`config.mk`:
```
export PLATFORM = asap7
export DESIGN_NAME = fp_norm_pack_flat
export DESIGN_NICKNAME = d
export VERILOG_FILES = /design/src/rtl/fp_pkg.sv /design/src/rtl/fp_norm_pack_if.sv /design/src/rtl/fp_round_pack.sv /design/src/rtl/fp_norm_pack.sv /design/src/flat_wrapper.sv
export SDC_FILE = /design/constraint.sdc
export NUM_CORES = 1
export LEC_CHECK = 0
export BUFFER_PORTS_ARGS = -buffer_cell BUFx2_ASAP7_75t_R
export CORE_MARGIN = 1
export CORE_UTILIZATION = 55
export CORNER = TC
export CTS_BUF_LIST = BUFx4_ASAP7_75t_R
export CTS_CLUSTER_DIAMETER = 5
export DETAILED_ROUTE_END_ITERATION = 8
export PLACE_DENSITY = 0.79
export SYNTH_ARGS = -nofsm -noshare
export SYNTH_HDL_FRONTEND = slang
export SYNTH_SLANG_ARGS = --single-unit
```
`constraint.sdc`:
```
# times in ps, capacitances in fF
create_clock -name clk -period 400 [get_ports clk]
set_clock_uncertainty 15 [all_clocks]
set_input_delay 120 -clock clk [delete_from_list [all_inputs] [get_ports clk]]
set_output_delay 120 -clock clk [all_outputs]
set_load 5 [all_outputs]
```
`src/rtl/fp_pkg.sv`:
```
// Shared definitions for the fp_norm_pack slice.
// Holds the normalizer state encoding, the IEEE-754 binary32 field
// constants and the codes carried on the in_special input.
// No ports; imported with "import fp_pkg::*".
package fp_pkg;

  // Normalizer control states.
  typedef enum logic [1:0] {
    IDLE  = 2'd0,
    SHIFT = 2'd1,
    DONE  = 2'd2
  } state_t;

  // binary32 field constants.
  localparam logic [7:0]  EXP_INF  = 8'hFF;
  localparam logic [22:0] QNAN_MAN = 23'h400000;
  localparam int          BIAS     = 127;

  // Special-operand codes from the adder stage.
  localparam logic [1:0] SPC_NORMAL = 2'b00;
  localparam logic [1:0] SPC_INF    = 2'b01;
  localparam logic [1:0] SPC_NAN    = 2'b10;
  localparam logic [1:0] SPC_RSVD   = 2'b11;

endpackage

```
`src/rtl/fp_norm_pack_if.sv`:
```
// Handshake bundle between the mantissa adder, the normalizer and the
// result consumer.
//   in_*  : operand channel (valid/ready), sign, exponent, 27-bit raw sum,
//           special code
//   out_* : result channel (valid/ready), packed binary32 word and
//           overflow/underflow flags
// Modports: master = the producer/consumer side, slave = the normalizer.
interface fp_norm_pack_if;

  logic        in_valid;
  logic        in_ready;
  logic        in_sign;
  logic [7:0]  in_exp;
  logic [26:0] in_sum;
  logic [1:0]  in_special;

  logic        out_valid;
  logic        out_ready;
  logic [31:0] out_result;
  logic        out_overflow;
  logic        out_underflow;

  modport master (
    output in_valid, in_sign, in_exp, in_sum, in_special, out_ready,
    input  in_ready, out_valid, out_result, out_overflow, out_underflow
  );

  modport slave (
    input  in_valid, in_sign, in_exp, in_sum, in_special, out_ready,
    output in_ready, out_valid, out_result, out_overflow, out_underflow
  );

endinterface

```
`src/rtl/fp_round_pack.sv`:
```
// Combinational packer: turns a normalized (or given-up) signed-magnitude
// sum into a binary32 word.
//   sign, exp[8:0]  : result sign and 9-bit working exponent
//   sum[26:0]       : [25] hidden, [24:2] mantissa, [1] guard, [0] sticky
//   special[1:0]    : 00 normal, 01 inf, 10/11 NaN
//   denorm          : pack with exponent field 0 instead of exp
//   result[31:0]    : packed word; overflow / underflow flags
// Build option: FP_NORM_ROUND_EN selects round-to-nearest-even;
// without it the mantissa is truncated.
module fp_round_pack
  import fp_pkg::*;
(
  input  logic        sign,
  input  logic [8:0]  exp,
  input  logic [26:0] sum,
  input  logic [1:0]  special,
  input  logic        denorm,
  output logic [31:0] result,
  output logic        overflow,
  output logic        underflow
);

  logic [22:0] man_s;
  logic [30:0] field_s;
  logic        inc_s;

  // Field assembly, optional rounding and saturation.
  always_comb begin
    result    = 32'd0;
    overflow  = 1'b0;
    underflow = 1'b0;
    man_s     = sum[24:2];
    field_s   = 31'd0;
`ifdef FP_NORM_ROUND_EN
    // Nearest-even: round up on guard unless it is an exact tie with even lsb.
    inc_s = sum[1] & (sum[0] | sum[2]);
`else
    inc_s = 1'b0;
`endif
    if (special != SPC_NORMAL) begin
      case (special)
        SPC_INF:  result = {sign, EXP_INF, 23'd0};
        SPC_NAN:  result = {sign, EXP_INF, QNAN_MAN};
        SPC_RSVD: result = {sign, EXP_INF, QNAN_MAN};
        default:  result = {sign, EXP_INF, QNAN_MAN};
      endcase
    end else if (!denorm && (exp >= 9'd255)) begin
      // Exponent already at or past infinity (carry out of 254 or 255).
      result   = {sign, EXP_INF, 23'd0};
      overflow = 1'b1;
    end else begin
      // Increment spans exponent and mantissa so a mantissa carry bumps the
      // exponent and a denormal can promote to the smallest normal.
      if (denorm) begin
        field_s = {8'h00, man_s} + {30'd0, inc_s};
      end else begin
        field_s = {exp[7:0], man_s} + {30'd0, inc_s};
      end
      if (field_s[30:23] == EXP_INF) begin
        result   = {sign, EXP_INF, 23'd0};
        overflow = 1'b1;
      end else begin
        result    = {sign, field_s};
        // Only a nonzero sum that lands in the denormal/zero range underflows.
        underflow = denorm && (field_s[30:23] == 8'h00) && (|sum);
      end
    end
  end

endmodule

```
`src/rtl/fp_norm_pack.sv`:
```
// Sequential post-adder normalizer and binary32 packer.
// Accepts a raw signed-magnitude sum with its working exponent, folds a
// carry-out at capture, then left-normalizes one bit per cycle until the
// hidden bit is set, the exponent bottoms out or MAX_SHIFT steps are
// used, and finally packs the result (fp_round_pack).
// Ports:
//   clk  : rising-edge clock
//   rst  : synchronous active-high reset (drops any in-flight operation)
//   bus  : fp_norm_pack_if.slave -- in_* operand channel, out_* result
//          channel, both valid/ready
// Parameter: MAX_SHIFT -- upper bound on left-normalization steps.
// Build option: FP_NORM_ROUND_EN enables round-to-nearest-even at pack.
module fp_norm_pack
  import fp_pkg::*;
#(
  parameter int MAX_SHIFT = 24
) (
  input  logic          clk,
  input  logic          rst,
  fp_norm_pack_if.slave bus
);

  localparam int                CNT_W   = $clog2(MAX_SHIFT + 1);
  localparam logic [CNT_W-1:0]  CNT_MAX = CNT_W'(MAX_SHIFT);
  localparam logic [CNT_W-1:0]  CNT_ONE = CNT_W'(1'b1);

  state_t            state_r;
  logic              sign_r;
  logic [8:0]        exp_r;
  logic [26:0]       sum_r;
  logic [1:0]        special_r;
  logic [CNT_W-1:0]  cnt_r;

  logic              out_valid_r;
  logic [31:0]       out_result_r;
  logic              out_overflow_r;
  logic              out_underflow_r;

  logic [26:0]       cap_sum_s;
  logic [8:0]        cap_exp_s;
  logic              done_s;
  logic              denorm_s;
  logic [31:0]       pack_result_s;
  logic              pack_overflow_s;
  logic              pack_underflow_s;

  assign bus.in_ready      = (state_r == IDLE) && !rst;
  assign bus.out_valid     = out_valid_r;
  assign bus.out_result    = out_result_r;
  assign bus.out_overflow  = out_overflow_r;
  assign bus.out_underflow = out_underflow_r;

  // Capture view: a carry-out is folded back with guard and sticky merged.
  always_comb begin
    cap_sum_s = bus.in_sum;
    cap_exp_s = {1'b0, bus.in_exp};
    if (bus.in_sum[26]) begin
      cap_sum_s = {1'b0, bus.in_sum[26:2], bus.in_sum[1] | bus.in_sum[0]};
      cap_exp_s = {1'b0, bus.in_exp} + 9'd1;
    end else begin
      cap_sum_s = bus.in_sum;
      cap_exp_s = {1'b0, bus.in_exp};
    end
  end

  // SHIFT-state termination test in priority order; zero packs via the
  // denormal path, which yields {s,00,0} with no underflow.
  always_comb begin
    done_s   = 1'b0;
    denorm_s = 1'b0;
    if (special_r != SPC_NORMAL) begin
      done_s   = 1'b1;
      denorm_s = 1'b0;
    end else if (sum_r == 27'd0) begin
      done_s   = 1'b1;
      denorm_s = 1'b1;
    end else if (sum_r[25]) begin
      done_s   = 1'b1;
      denorm_s = 1'b0;
    end else if ((exp_r <= 9'd1) || (cnt_r == CNT_MAX)) begin
      done_s   = 1'b1;
      denorm_s = 1'b1;
    end else begin
      done_s   = 1'b0;
      denorm_s = 1'b0;
    end
  end

  fp_round_pack u_pack (
    .sign      (sign_r),
    .exp       (exp_r),
    .sum       (sum_r),
    .special   (special_r),
    .denorm    (denorm_s),
    .result    (pack_result_s),
    .overflow  (pack_overflow_s),
    .underflow (pack_underflow_s)
  );

  // Control FSM with operand datapath and registered result outputs.
  always_ff @(posedge clk) begin
    if (rst) begin
      state_r         <= IDLE;
      sign_r          <= 1'b0;
      exp_r           <= 9'd0;
      sum_r           <= 27'd0;
      special_r       <= 2'b00;
      cnt_r           <= '0;
      out_valid_r     <= 1'b0;
      out_result_r    <= 32'd0;
      out_overflow_r  <= 1'b0;
      out_underflow_r <= 1'b0;
    end else begin
      case (state_r)
        IDLE: begin
          if (bus.in_valid && bus.in_ready) begin
            sign_r    <= bus.in_sign;
            exp_r     <= cap_exp_s;
            sum_r     <= cap_sum_s;
            special_r <= bus.in_special;
            cnt_r     <= '0;
            state_r   <= SHIFT;
          end else begin
            state_r <= IDLE;
          end
        end
        SHIFT: begin
          if (done_s) begin
            out_result_r    <= pack_result_s;
            out_overflow_r  <= pack_overflow_s;
            out_underflow_r <= pack_underflow_s;
            out_valid_r     <= 1'b1;
            state_r         <= DONE;
          end else begin
            sum_r <= {sum_r[25:0], 1'b0};
            exp_r <= exp_r - 9'd1;
            cnt_r <= cnt_r + CNT_ONE;
          end
        end
        DONE: begin
          // Result is held untouched until the consumer takes it.
          if (bus.out_ready) begin
            out_valid_r <= 1'b0;
            state_r     <= IDLE;
          end else begin
            out_valid_r <= 1'b1;
          end
        end
        default: begin
          out_valid_r <= 1'b0;
          state_r     <= IDLE;
        end
      endcase
    end
  end

endmodule

```
`src/flat_wrapper.sv`:
```
// flat-port wrapper written by rule: the top's interface ports become plain ports
module fp_norm_pack_flat import fp_pkg::*;
#(
  parameter int MAX_SHIFT = 24
)
  (clk, rst, bus_in_valid, bus_in_sign, bus_in_exp, bus_in_sum, bus_in_special, bus_out_ready, bus_in_ready, bus_out_valid, bus_out_result, bus_out_overflow, bus_out_underflow);
  fp_norm_pack_if bus_i ();
  input  logic clk;
  input  logic rst;
  input wire logic [$bits(bus_i.in_valid)-1:0] bus_in_valid;
  input wire logic [$bits(bus_i.in_sign)-1:0] bus_in_sign;
  input wire logic [$bits(bus_i.in_exp)-1:0] bus_in_exp;
  input wire logic [$bits(bus_i.in_sum)-1:0] bus_in_sum;
  input wire logic [$bits(bus_i.in_special)-1:0] bus_in_special;
  input wire logic [$bits(bus_i.out_ready)-1:0] bus_out_ready;
  output wire logic [$bits(bus_i.in_ready)-1:0] bus_in_ready;
  output wire logic [$bits(bus_i.out_valid)-1:0] bus_out_valid;
  output wire logic [$bits(bus_i.out_result)-1:0] bus_out_result;
  output wire logic [$bits(bus_i.out_overflow)-1:0] bus_out_overflow;
  output wire logic [$bits(bus_i.out_underflow)-1:0] bus_out_underflow;
  assign bus_i.in_valid = bus_in_valid;
  assign bus_i.in_sign = bus_in_sign;
  assign bus_i.in_exp = bus_in_exp;
  assign bus_i.in_sum = bus_in_sum;
  assign bus_i.in_special = bus_in_special;
  assign bus_i.out_ready = bus_out_ready;
  assign bus_in_ready = bus_i.in_ready;
  assign bus_out_valid = bus_i.out_valid;
  assign bus_out_result = bus_i.out_result;
  assign bus_out_overflow = bus_i.out_overflow;
  assign bus_out_underflow = bus_i.out_underflow;
  fp_norm_pack #(.MAX_SHIFT(MAX_SHIFT)) u_core (.clk(clk), .rst(rst), .bus(bus_i));
endmodule
```
==> impl_results.md, run 1 <==
* Status: finished, final reports clean
* TritonCTS clock tree: built
* Synth Flop Type: DFFHQNx1
* Peak supply drop at 5.231 mV
* Total number of placement rows at 39
* Reg-to-reg critical path startpoint: u_core.sum_r[10]
* Sum of routed wire segments on M2 at 547 um
* Detailed Route WL at 1.279 mm
* Worst Path Max Fanout at 34
* Post-synthesis net count at 564
* Global routing M2 resource utilization at 24.99%
* Via count of the first global-routing pass at 4382
* Worst slew margin relative to its limit at 47.72%
* Final design utilization at 64.42%
* Placed instance count at 661
* Worst hold margin at 42.93 ps
* WL M3 at 541 um
* Max Cap Viol at 0
* Post-synthesis instance area at 65.01 sq um
* Reg2reg path depth at 7
* Number of endpoints failing setup at the final stage at 0
* I/O Buffers at 77
* R2R setup slack at 27 ps
* Detailed-route vias per instance at 7.225
* Final HPWL from detailed placement at 941.4 um
* Die outline height at 12.87 um
* Drt first pass iters at 4
* Share of cells above drive strength 1 at 42.57%
* Synthesized flop and latch total at 81
* Transition time of the tightest slew-check pin at 167.3 ps
* Horizontal die dimension at 12.87 um
* Clk Tree Root Cell: BUFx4
* Hold-fix buffers at CTS at 0
* CTS max path bufs at 2
* Required time at the endpoint of the critical path at 445 ps
* Proportion of power drawn by flip-flops and latches at 49.7%
* Clock group share of total power at 23.8%
* Initial core utilization at 57.17%
* Fin. Hold Viols at 0
* Largest net degree at the start of global routing at 68
* Power density over the cells at 7473 nW/um^2
* Switching share of total power at 31.39%
* Remaining antenna violation count after routing at 0
* Share of the clock period used by the worst path at 93.24%
* Combinational Power Share at 26.5%
* Fraction of registers with async set or reset after synthesis at 0%
* Yosys warns at 1
* Highest-count cells in the layout ignoring fill and taps: 81 x DFFHQNx1, 77 x BUFx2, 53 x NOR2x1
* Area of the core region at 113.7 sq um
* CTS sink count at 81
* Insertion delay of the later-clocked pin in the worst-skew pair at 65 ps
* Synth-to-layout area growth at 12.69%
* Worst Hold Endpoint: u_core.bus.out_result[28]
* Post-synthesis sequential area ratio at 36.33%
* Per-instance average area after synthesis at 0.1245 sq um
* WHS Path Cells at 1
* TritonCTS buffer count at 9
* Least setup slack across all paths after layout at 27.04 ps
* Max-slew violation count at 0
* Total number of vias at 4891
* Global router's overall resource usage at 9.465%
* Clock input transition at the sequential cells of the worst setup and hold paths at 27 ps
* Die ar. at 165.7 sq um
* PostCTS Resize Cnt at 0
* Diodes inserted at 0
* Internal at 375.6 uW
* Unrepaired setup endpoints after global routing: no
* Net switching power at 171.8 uW
* Pre-CTS setup slack at 34.60 ps
* Number of buffers added for setup after CTS at 0
* F_max at 2681 MHz
* Average wire length per cell after detail routing at 1.889 um
* Placer congestion estimate at 0.5722
* Post-route non-filler standard cell count at 677
* Top Ports at 78
* Post-synthesis cell count at 522
* Number of unique standard cell types used by synthesis at 28
* Setup tns final at 0 ps
* Initial DRC count at 162
* GR Util M3 at 15.81%
* Startpoint of the tightest hold check path: u_core.bus.out_result[28]
* Busiest layer in global routing: M2
* Cell leakage power at 67.55 nW
* H-Tree Depth at 3
* Setup crit end kind: register
* Crit start category: register
* First-pass GRT wire length at 2.042 mm
* Remaining Overflow, GRT at 0
* Routed M4 length at 147 um
* Hold crit path type: reg -> reg
* Net count, final at 636
* Number of design rule violations left after detail routing at 0
* Most common cell after layout, fill and taps aside: DFFHQNx1
* Tmin final at 373.0 ps
* Crit path kind: reg -> reg
* Reg-to-Reg End: u_core.sum_r[5]
* Data arrival time of the critical path at 418 ps
* Global-route track usage on M4 at 2.682%
* Fillers at 626
[final cells by class]
| class | instances | area, sq um | area share, % |
|---|---|---|---|
| Clock inverter | 7 | 0.4811 | 0.6567 |
| Tap cell | 78 | 2.274 | 3.104 |
| Inverter | 51 | 2.245 | 3.065 |
| Sequential cell | 81 | 23.62 | 32.24 |
| Timing Repair Buffer | 103 | 8.004 | 10.93 |
| Clock buffer | 9 | 0.9185 | 1.254 |
| Multi-Input combinational cell | 348 | 35.72 | 48.76 |
[worst max-delay path by stage]
stage,startpoint,end,slack [ps]
5_1_grt,u_core.sum_r[11],u_core.bus.out_result[15],23
4_1_cts,u_core.sum_r[10],u_core.bus.out_result[5],34
6_report,u_core.sum_r[10],u_core.sum_r[5],27
3_3_place_gp,u_core.sum_r[11],u_core.bus.out_result[9],41
2_1_floorplan,rst,u_core.exp_r[2],12
3_5_place_dp,u_core.sum_r[10],u_core.bus.out_result[5],35
[power groups by stage]
stage / clock network (mW) / logic [mW] / registers [mW]
3_5_place_dp: 0 / 0.145 / 0.282
5_1_grt: 0.139 / 0.152 / 0.273
3_3_place_gp: 0 / 0.143 / 0.282
6_report: 0.130 / 0.145 / 0.272
4_1_cts: 0.131 / 0.145 / 0.272
2_1_floorplan: 0 / 0.121 / 0.282
[cell families (layout without fill, tap and decap cells)]
group                  after synthesis  after routing  synth area share [%]
buffers and inverters               93            170                 8.724
AO/OA/AOI/OAI                      172            172                 29.40
XOR/XNOR                            11             11                 2.714
flip-flops                          81             81                 36.33
AND/OR/NAND/NOR                    165            165                 22.83
[stage by stage]
| stage | power, mW | instance area, sq um |
|---|---|---|
| after floorplan | 0.4040 | 65.01 |
| after global placement | 0.4252 | 71.86 |
| after detailed placement | 0.4271 | 71.86 |
| after CTS | 0.5484 | 73.26 |
| after global routing | 0.5637 | 73.26 |
| final | 0.5475 | 73.26 |
[state kept, by name, summed over array words and instances (netlist names)]
signal	cells
u_core.state_r	2
u_core.sign_r	1
u_core.bus.out_overflow	1
u_core.special_r	2
u_core.cnt_r	5
u_core.bus.out_valid	1
u_core.sum_r	27
u_core.bus.out_underflow	1
u_core.exp_r	9
u_core.bus.out_result	32
[cell usage after synthesis, types with 6 or more instances]
| cell | number | area share [%] |
|---|---|---|
| AO21x1 | 37 | 5.0 |
| AND2x2 | 37 | 5.0 |
| OA21x2 | 44 | 6.9 |
| NOR2x1 | 53 | 7.1 |
| INVx1 | 51 | 3.4 |
| BUFx3 | 6 | 0.81 |
| DFFHQNx1 | 81 | 36 |
| AND3x1 | 14 | 1.9 |
| OR3x1 | 7 | 0.94 |
| XNOR2x2 | 6 | 1.5 |
| AND4x1 | 10 | 1.6 |
| AOI211x1 | 9 | 2.4 |
| AO32x1 | 30 | 5.4 |
| NAND2x1 | 34 | 4.6 |
| BUFx2 | 32 | 3.6 |
| OAI21x1 | 7 | 1.3 |
| OA211x2 | 39 | 7.0 |
[critical path, cell delays in order (launching register included)]
cell and delay (ps):
DFFHQNx1 72, AND4x1 38, AND5x1 42, AND3x1 54, OAI21x1 24, BUFx6f 33
OA211x2 53, OA21x2 24
[metal layers]
metal	vias up	share of wire (%)
M7	-	0
M2	2586	43
M6	0	0
M4	44	11
M1	1967	-
M3	294	42
M5	0	3.4
Note: power is estimated with default switching activity, not from simulation.
==> inputs of run 2 (changes only) <==
--- a/config.mk
+++ b/config.mk
@@ -9,9 +9,10 @@
 export CORE_MARGIN = 1
 export CORE_UTILIZATION = 55
 export CORNER = TC
-export CTS_BUF_LIST = BUFx4_ASAP7_75t_R
+export CTS_BUF_LIST = BUFx4_ASAP7_75t_R BUFx8_ASAP7_75t_R
 export CTS_CLUSTER_DIAMETER = 5
 export DETAILED_ROUTE_END_ITERATION = 8
+export MAX_ROUTING_LAYER = M5
 export PLACE_DENSITY = 0.79
 export SYNTH_ARGS = -nofsm -noshare
 export SYNTH_HDL_FRONTEND = slang
==> run 2 against run 1 <==
Compared with the run above: sequential power about the same; via count decreased by 0.70%; combinational power about the same; utilization barely moved; sequential cell count unchanged; global-route usage increased by 2.8 points; cell area barely moved; cell count down 0.15%; hold slack improved by 0.20 ps; first-iteration DRC count decreased by 15%; wire length about the same.
==> impl_results.md, run 2 (synthesized netlist as in run 1, its figures left out) <==
* Status: finished, final reports clean (unchanged)
* Largest register FFs at 32 (unchanged)
* Number of endpoints failing setup at the final stage at 0 (unchanged)
* Final HPWL from detailed placement at 943.3 um (was 941.4 um)
* Share of the clock period used by the worst path at 93.61% (was 93.24%)
* Detailed-route vias per instance at 7.185 (was 7.225)
* Global router's overall resource usage at 12.30% (was 9.465%)
* Detailed Route WL at 1.278 mm (was 1.279 mm)
* Total number of vias at 4857 (was 4891)
* TritonCTS clock tree: built (unchanged)
* Crit path kind: reg -> reg (unchanged)
* Routed M4 length at 123 um (was 147 um)
* Initial core utilization at 57.17% (unchanged)
* Proportion of power drawn by flip-flops and latches at 49.3% (was 49.7%)
* Transition time of the tightest slew-check pin at 183.3 ps (was 167.3 ps)
* R2R setup slack at 26 ps (was 27 ps)
* Remaining antenna violation count after routing at 0 (unchanged)
* Largest net degree at the start of global routing at 68 (unchanged)
* CTS max path bufs at 2 (unchanged)
* Initial DRC count at 138 (was 162)
* CTS sink count at 81 (unchanged)
* Top Ports at 78 (unchanged)
* Average wire length per cell after detail routing at 1.891 um (was 1.889 um)
* Die ar. at 165.7 sq um (unchanged)
* Total number of placement rows at 39 (unchanged)
* WL M3 at 553 um (was 541 um)
* Worst slew margin relative to its limit at 42.72% (was 47.72%)
* Combinational Power Share at 26.5% (about the same)
* Required time at the endpoint of the critical path at 432 ps (was 445 ps)
* Synth-to-layout area growth at 12.72% (was 12.69%)
* Reg-to-reg critical path startpoint: u_core.sum_r[10] (unchanged)
* Crit start category: register (unchanged)
* Max Cap Viol at 0 (unchanged)
* Peak supply drop at 3.863 mV (was 5.231 mV)
* Highest-count cells in the layout ignoring fill and taps: 81 x DFFHQNx1, 77 x BUFx2, 53 x NOR2x1 (unchanged)
* Reg-to-Reg End: u_core.exp_r[0] (was u_core.sum_r[5])
* Clock group share of total power at 24.2% (was 23.8%)
* Internal at 379.4 uW (was 375.6 uW)
* First-pass GRT wire length at 2.051 mm (was 2.042 mm)
* TritonCTS buffer count at 9 (unchanged)
* PostCTS Resize Cnt at 0 (unchanged)
* Drt first pass iters at 4 (unchanged)
* Tmin final at 374.4 ps (was 373.0 ps)
* Reg2reg path depth at 7 (unchanged)
* Net count, final at 636 (unchanged)
* Placer congestion estimate at 0.6232 (was 0.5722)
* Data arrival time of the critical path at 407 ps (was 418 ps)
* Unrepaired setup endpoints after global routing: no (unchanged)
* Max-slew violation count at 0 (unchanged)
* Startpoint of the tightest hold check path: u_core.bus.out_result[26] (was u_core.bus.out_result[28])
* Number of design rule violations left after detail routing at 0 (unchanged)
* Hold crit path type: reg -> reg (unchanged)
* Net switching power at 171.5 uW (was 171.8 uW)
* Fin. Hold Viols at 0 (unchanged)
* Clock input transition at the sequential cells of the worst setup and hold paths at 26 ps (was 27 ps)
* Area of the core region at 113.7 sq um (unchanged)
* Worst Path Max Fanout at 34 (unchanged)
* Clk Tree Root Cell: BUFx4 (unchanged)
* I/O Buffers at 77 (unchanged)
* F_max at 2671 MHz (was 2681 MHz)
* Diodes inserted at 0 (unchanged)
* Remaining Overflow, GRT at 0 (unchanged)
* Insertion delay of the later-clocked pin in the worst-skew pair at 64 ps (was 65 ps)
* Worst Hold Endpoint: u_core.bus.out_result[26] (was u_core.bus.out_result[28])
* Switching share of total power at 31.13% (was 31.39%)
* Worst hold margin at 43.13 ps (was 42.93 ps)
* Hold-fix buffers at CTS at 0 (unchanged)
* Setup tns final at 0 ps (unchanged)
* Power density over the cells at 7518 nW/um^2 (was 7473 nW/um^2)
* Cell leakage power at 67.62 nW (was 67.55 nW)
* Horizontal die dimension at 12.87 um (unchanged)
* Die outline height at 12.87 um (unchanged)
* Most common cell after layout, fill and taps aside: DFFHQNx1 (unchanged)
* WHS Path Cells at 1 (unchanged)
* Sum of routed wire segments on M2 at 554 um (was 547 um)
* Via count of the first global-routing pass at 4338 (was 4382)
* H-Tree Depth at 3 (unchanged)
* Share of cells above drive strength 1 at 42.47% (was 42.57%)
* Number of buffers added for setup after CTS at 0 (unchanged)
* Setup crit end kind: register (unchanged)
run 2: metal layers:
layer	global-route usage (%)	part of all wire (%)	vias to the layer above
M4	2.054	9.6	47
M1	-	-	1966
M3	15.88	43	280
M5	3.568	3.5	0
M7	-	0	-
M2	25.16	43	2564
M6	-	0	0
run 2: power by group through the flow:
| stage | clock network, mW | registers [mW] | logic [mW] |
|---|---|---|---|
| after floorplan | 0 | 0.282 | 0.121 |
| after global placement | 0 | 0.282 | 0.144 |
| after CTS | 0.134 | 0.272 | 0.146 |
| after detailed placement | 0 | 0.282 | 0.145 |
| after global routing | 0.142 | 0.273 | 0.152 |
| final | 0.133 | 0.272 | 0.146 |
run 2: final cells by class:
class                      count  area, sq um
tap                           78        2.274
clock buffer                  10        1.021
fill                         633        40.44
clock inverter                 5       0.3937
multi-input combinational    348        35.72
sequential                    81        23.62
inverter                      51        2.245
timing repair buffer         103        8.004
run 2: worst max path at each step:
stage | start | to | slack [ps] | cells after the start
2_1_floorplan | rst | u_core.exp_r[2] | 12 | 10
3_3_place_gp | u_core.sum_r[11] | u_core.bus.out_result[9] | 38 | 6
3_5_place_dp | u_core.sum_r[10] | u_core.bus.out_result[10] | 35 | 6
4_1_cts | u_core.state_r[1] | bus_in_ready | 35 | 2
5_1_grt | u_core.sum_r[10] | u_core.bus.out_result[6] | 22 | 6
6_report | u_core.sum_r[10] | u_core.exp_r[0] | 26 | 7
run 2: metrics by stage:
| stage | util [%] | instance area, sq um | cells | setup slack (ps) | power [mW] |
|---|---|---|---|---|---|
| 4_1_cts | 64.44 | 73.28 | 676 | 34.59 | 0.5512 |
| 3_3_place_gp | 63.19 | 71.86 | 661 | 38.33 | 0.4252 |
| 3_5_place_dp | 63.19 | 71.86 | 661 | 34.66 | 0.4272 |
| 2_1_floorplan | - | 65.01 | 522 | 11.52 | 0.4040 |
| 6_report | 64.44 | 73.28 | 676 | 25.56 | 0.5509 |
| 5_1_grt | 64.44 | 73.28 | 676 | 21.89 | 0.5665 |
run 2: worst max-delay path: stages (launching register included):
cell	delay [ps]
DFFHQNx1	71
AND4x1	38
AND5x1	41
AND3x1	54
OAI21x1	25
BUFx6f	34
OA211x2	51
AOI211x1	15
==> inputs of run 3 (changes only) <==
--- a/config.mk
+++ b/config.mk
@@ -12,8 +12,9 @@
 export CTS_BUF_LIST = BUFx4_ASAP7_75t_R BUFx8_ASAP7_75t_R
 export CTS_CLUSTER_DIAMETER = 5
 export DETAILED_ROUTE_END_ITERATION = 8
-export MAX_ROUTING_LAYER = M5
 export PLACE_DENSITY = 0.79
+export RECOVER_POWER = 50
 export SYNTH_ARGS = -nofsm -noshare
 export SYNTH_HDL_FRONTEND = slang
 export SYNTH_SLANG_ARGS = --single-unit
+export TNS_END_PERCENT = 100
==> run 3 against run 2 <==
Compared with the run above: sequential power about the same; hold slack lost 0.22 ps; wire length is the same; setup slack better by 4.1 ps; critical path depth unchanged.
==> impl_results.md, run 3 (synthesized netlist as in run 1, its figures left out) <==
* Final design utilization at 64.71% (was 64.44%)
* Total number of vias at 4900 (was 4857)
* Detailed-route vias per instance at 7.238 (was 7.185)
* Die ar. at 165.7 sq um (unchanged)
* Required time at the endpoint of the critical path at 444 ps (was 432 ps)
* Peak supply drop at 5.212 mV (was 3.863 mV)
* Setup crit end kind: register (unchanged)
* First-pass GRT wire length at 2.037 mm (was 2.051 mm)
* Total number of placement rows at 39 (unchanged)
* Top Ports at 78 (unchanged)
* Insertion delay of the later-clocked pin in the worst-skew pair at 63 ps (was 64 ps)
* Least setup slack across all paths after layout at 29.71 ps (was 25.56 ps)
* Setup tns final at 0 ps (unchanged)
* Average wire length per cell after detail routing at 1.888 um (was 1.891 um)
* Most common cell after layout, fill and taps aside: DFFHQNx1 (unchanged)
* Power density over the cells at 7729 nW/um^2 (was 7518 nW/um^2)
* Max Cap Viol at 0 (unchanged)
* Final HPWL from detailed placement at 941.4 um (was 943.3 um)
* Max-slew violation count at 0 (unchanged)
* Die outline height at 12.87 um (unchanged)
* Global router's overall resource usage at 9.397% (was 12.30%)
* Crit start category: register (unchanged)
* Clock input transition at the sequential cells of the worst setup and hold paths at 25 ps (was 26 ps)
* PostCTS Resize Cnt at 0 (unchanged)
* WL M3 at 546 um (was 553 um)
* CTS sink count at 81 (unchanged)
* Worst slew margin relative to its limit at 45.59% (was 42.72%)
* Fillers at 619 (was 633)
* Placer congestion estimate at 0.5722 (was 0.6232)
* Fin. Hold Viols at 0 (unchanged)
* Remaining Overflow, GRT at 0 (unchanged)
* Hold-fix buffers at CTS at 0 (unchanged)
* Share of the clock period used by the worst path at 92.57% (was 93.61%)
* Worst Path Max Fanout at 34 (unchanged)
* Diodes inserted at 0 (unchanged)
* Drt first pass iters at 4 (unchanged)
* Net count, final at 636 (unchanged)
* Total Power at 568.7 uW (was 550.9 uW)
* Area of the core region at 113.7 sq um (unchanged)
* Hold crit path type: reg -> reg (unchanged)
* Unrepaired setup endpoints after global routing: no (unchanged)
* TritonCTS clock tree: built (unchanged)
* Number of design rule violations left after detail routing at 0 (unchanged)
* Detailed Route WL at 1.278 mm (unchanged)
* Pre-CTS setup slack at 34.60 ps (was 34.66 ps)
* Cell leakage power at 68.01 nW (was 67.62 nW)
* F_max at 2701 MHz (was 2671 MHz)
* Routed M4 length at 157 um (was 123 um)
* Status: finished, final reports clean (unchanged)
* DR top layer: M5 (unchanged)
* I/O Buffers at 77 (unchanged)
* Sum of routed wire segments on M2 at 534 um (was 554 um)
* Data arrival time of the critical path at 414 ps (was 407 ps)
* H-Tree Depth at 3 (unchanged)
* Share of cells above drive strength 1 at 42.57% (was 42.47%)
* Via count of the first global-routing pass at 4391 (was 4338)
* Horizontal die dimension at 12.87 um (unchanged)
* Initial core utilization at 57.17% (unchanged)
* Synth-to-layout area growth at 13.19% (was 12.72%)
* Largest net degree at the start of global routing at 68 (unchanged)
* Remaining antenna violation count after routing at 0 (unchanged)
* TritonCTS buffer count at 9 (unchanged)
* Largest register FFs at 32 (unchanged)
* Number of endpoints failing setup at the final stage at 0 (unchanged)
* Clk Tree Root Cell: BUFx4 (unchanged)
* Number of buffers added for setup after CTS at 0 (unchanged)
* CTS max path bufs at 2 (unchanged)
* Initial DRC count at 162 (was 138)
* Crit path kind: reg -> reg (unchanged)
* Highest-count cells in the layout ignoring fill and taps: 81 x DFFHQNx1, 79 x BUFx2, 53 x NOR2x1 (was 81 x DFFHQNx1, 77 x BUFx2, 53 x NOR2x1)
* Transition time of the tightest slew-check pin at 174.1 ps (was 183.3 ps)
* Tmin final at 370.3 ps (was 374.4 ps)
==> run 3: cell type report <==
cell class              count  area, sq um  share of cell area (%)
multi-input cells         348        35.72                   48.54
well taps                  78        2.274                   3.091
flip-flops and latches     81        23.62                   32.10
repair buffers            103        7.975                   10.84
inverters                  51        2.245                   3.051
clock buffers              12        1.443                   1.962
clock inverters             4       0.3062                  0.4161
==> run 3: report_power, final <==
| group | internal [mW] | leakage, nW | switching, mW | total [mW] |
|---|---|---|---|---|
| registers | 0.259 | 17.9 | 0.0132 | 0.272 |
| clock network | 0.0696 | 2.12 | 0.0820 | 0.152 |
| logic | 0.0700 | 48.0 | 0.0750 | 0.145 |
==> run 3: path summary, 6_finish.rpt <==
kind	depth (start not counted)	to	start	slack, ps
setup / recovery	7	u_core.sum_r[23]	u_core.sum_r[10]	30
setup reg to reg	7	u_core.sum_r[23]	u_core.sum_r[10]	30
hold / removal	1	u_core.bus.out_result[28]	u_core.bus.out_result[28]	43
hold reg to reg	1	u_core.bus.out_result[28]	u_core.bus.out_result[28]	43
==> run 3: metrics by stage <==
stage	instances	hold WS [ps]	cell area (sq um)
after global placement	661	43.42	71.86
after global routing	677	44.99	73.59
after CTS	677	43.64	73.61
after floorplan	522	41.38	65.01
final	677	42.90	73.59
after detailed placement	661	42.93	71.86
==> run 3: critical path, stage by stage (launching register included) <==
cell      delay [ps]
DFFHQNx1          71
AND4x1            38
AND5x1            42
AND3x1            53
OAI21x1           24
BUFx6f            32
OA211x2           53
OA21x2            24
==> run 3: routing by layer <==
layer  GRT usage [%]  vias to the layer above
M4             2.610                       42
M6                 0                        0
M2             24.83                     2576
M3             15.86                      315
M1                 -                     1967
M5             3.169                        0
M7                 0                        -
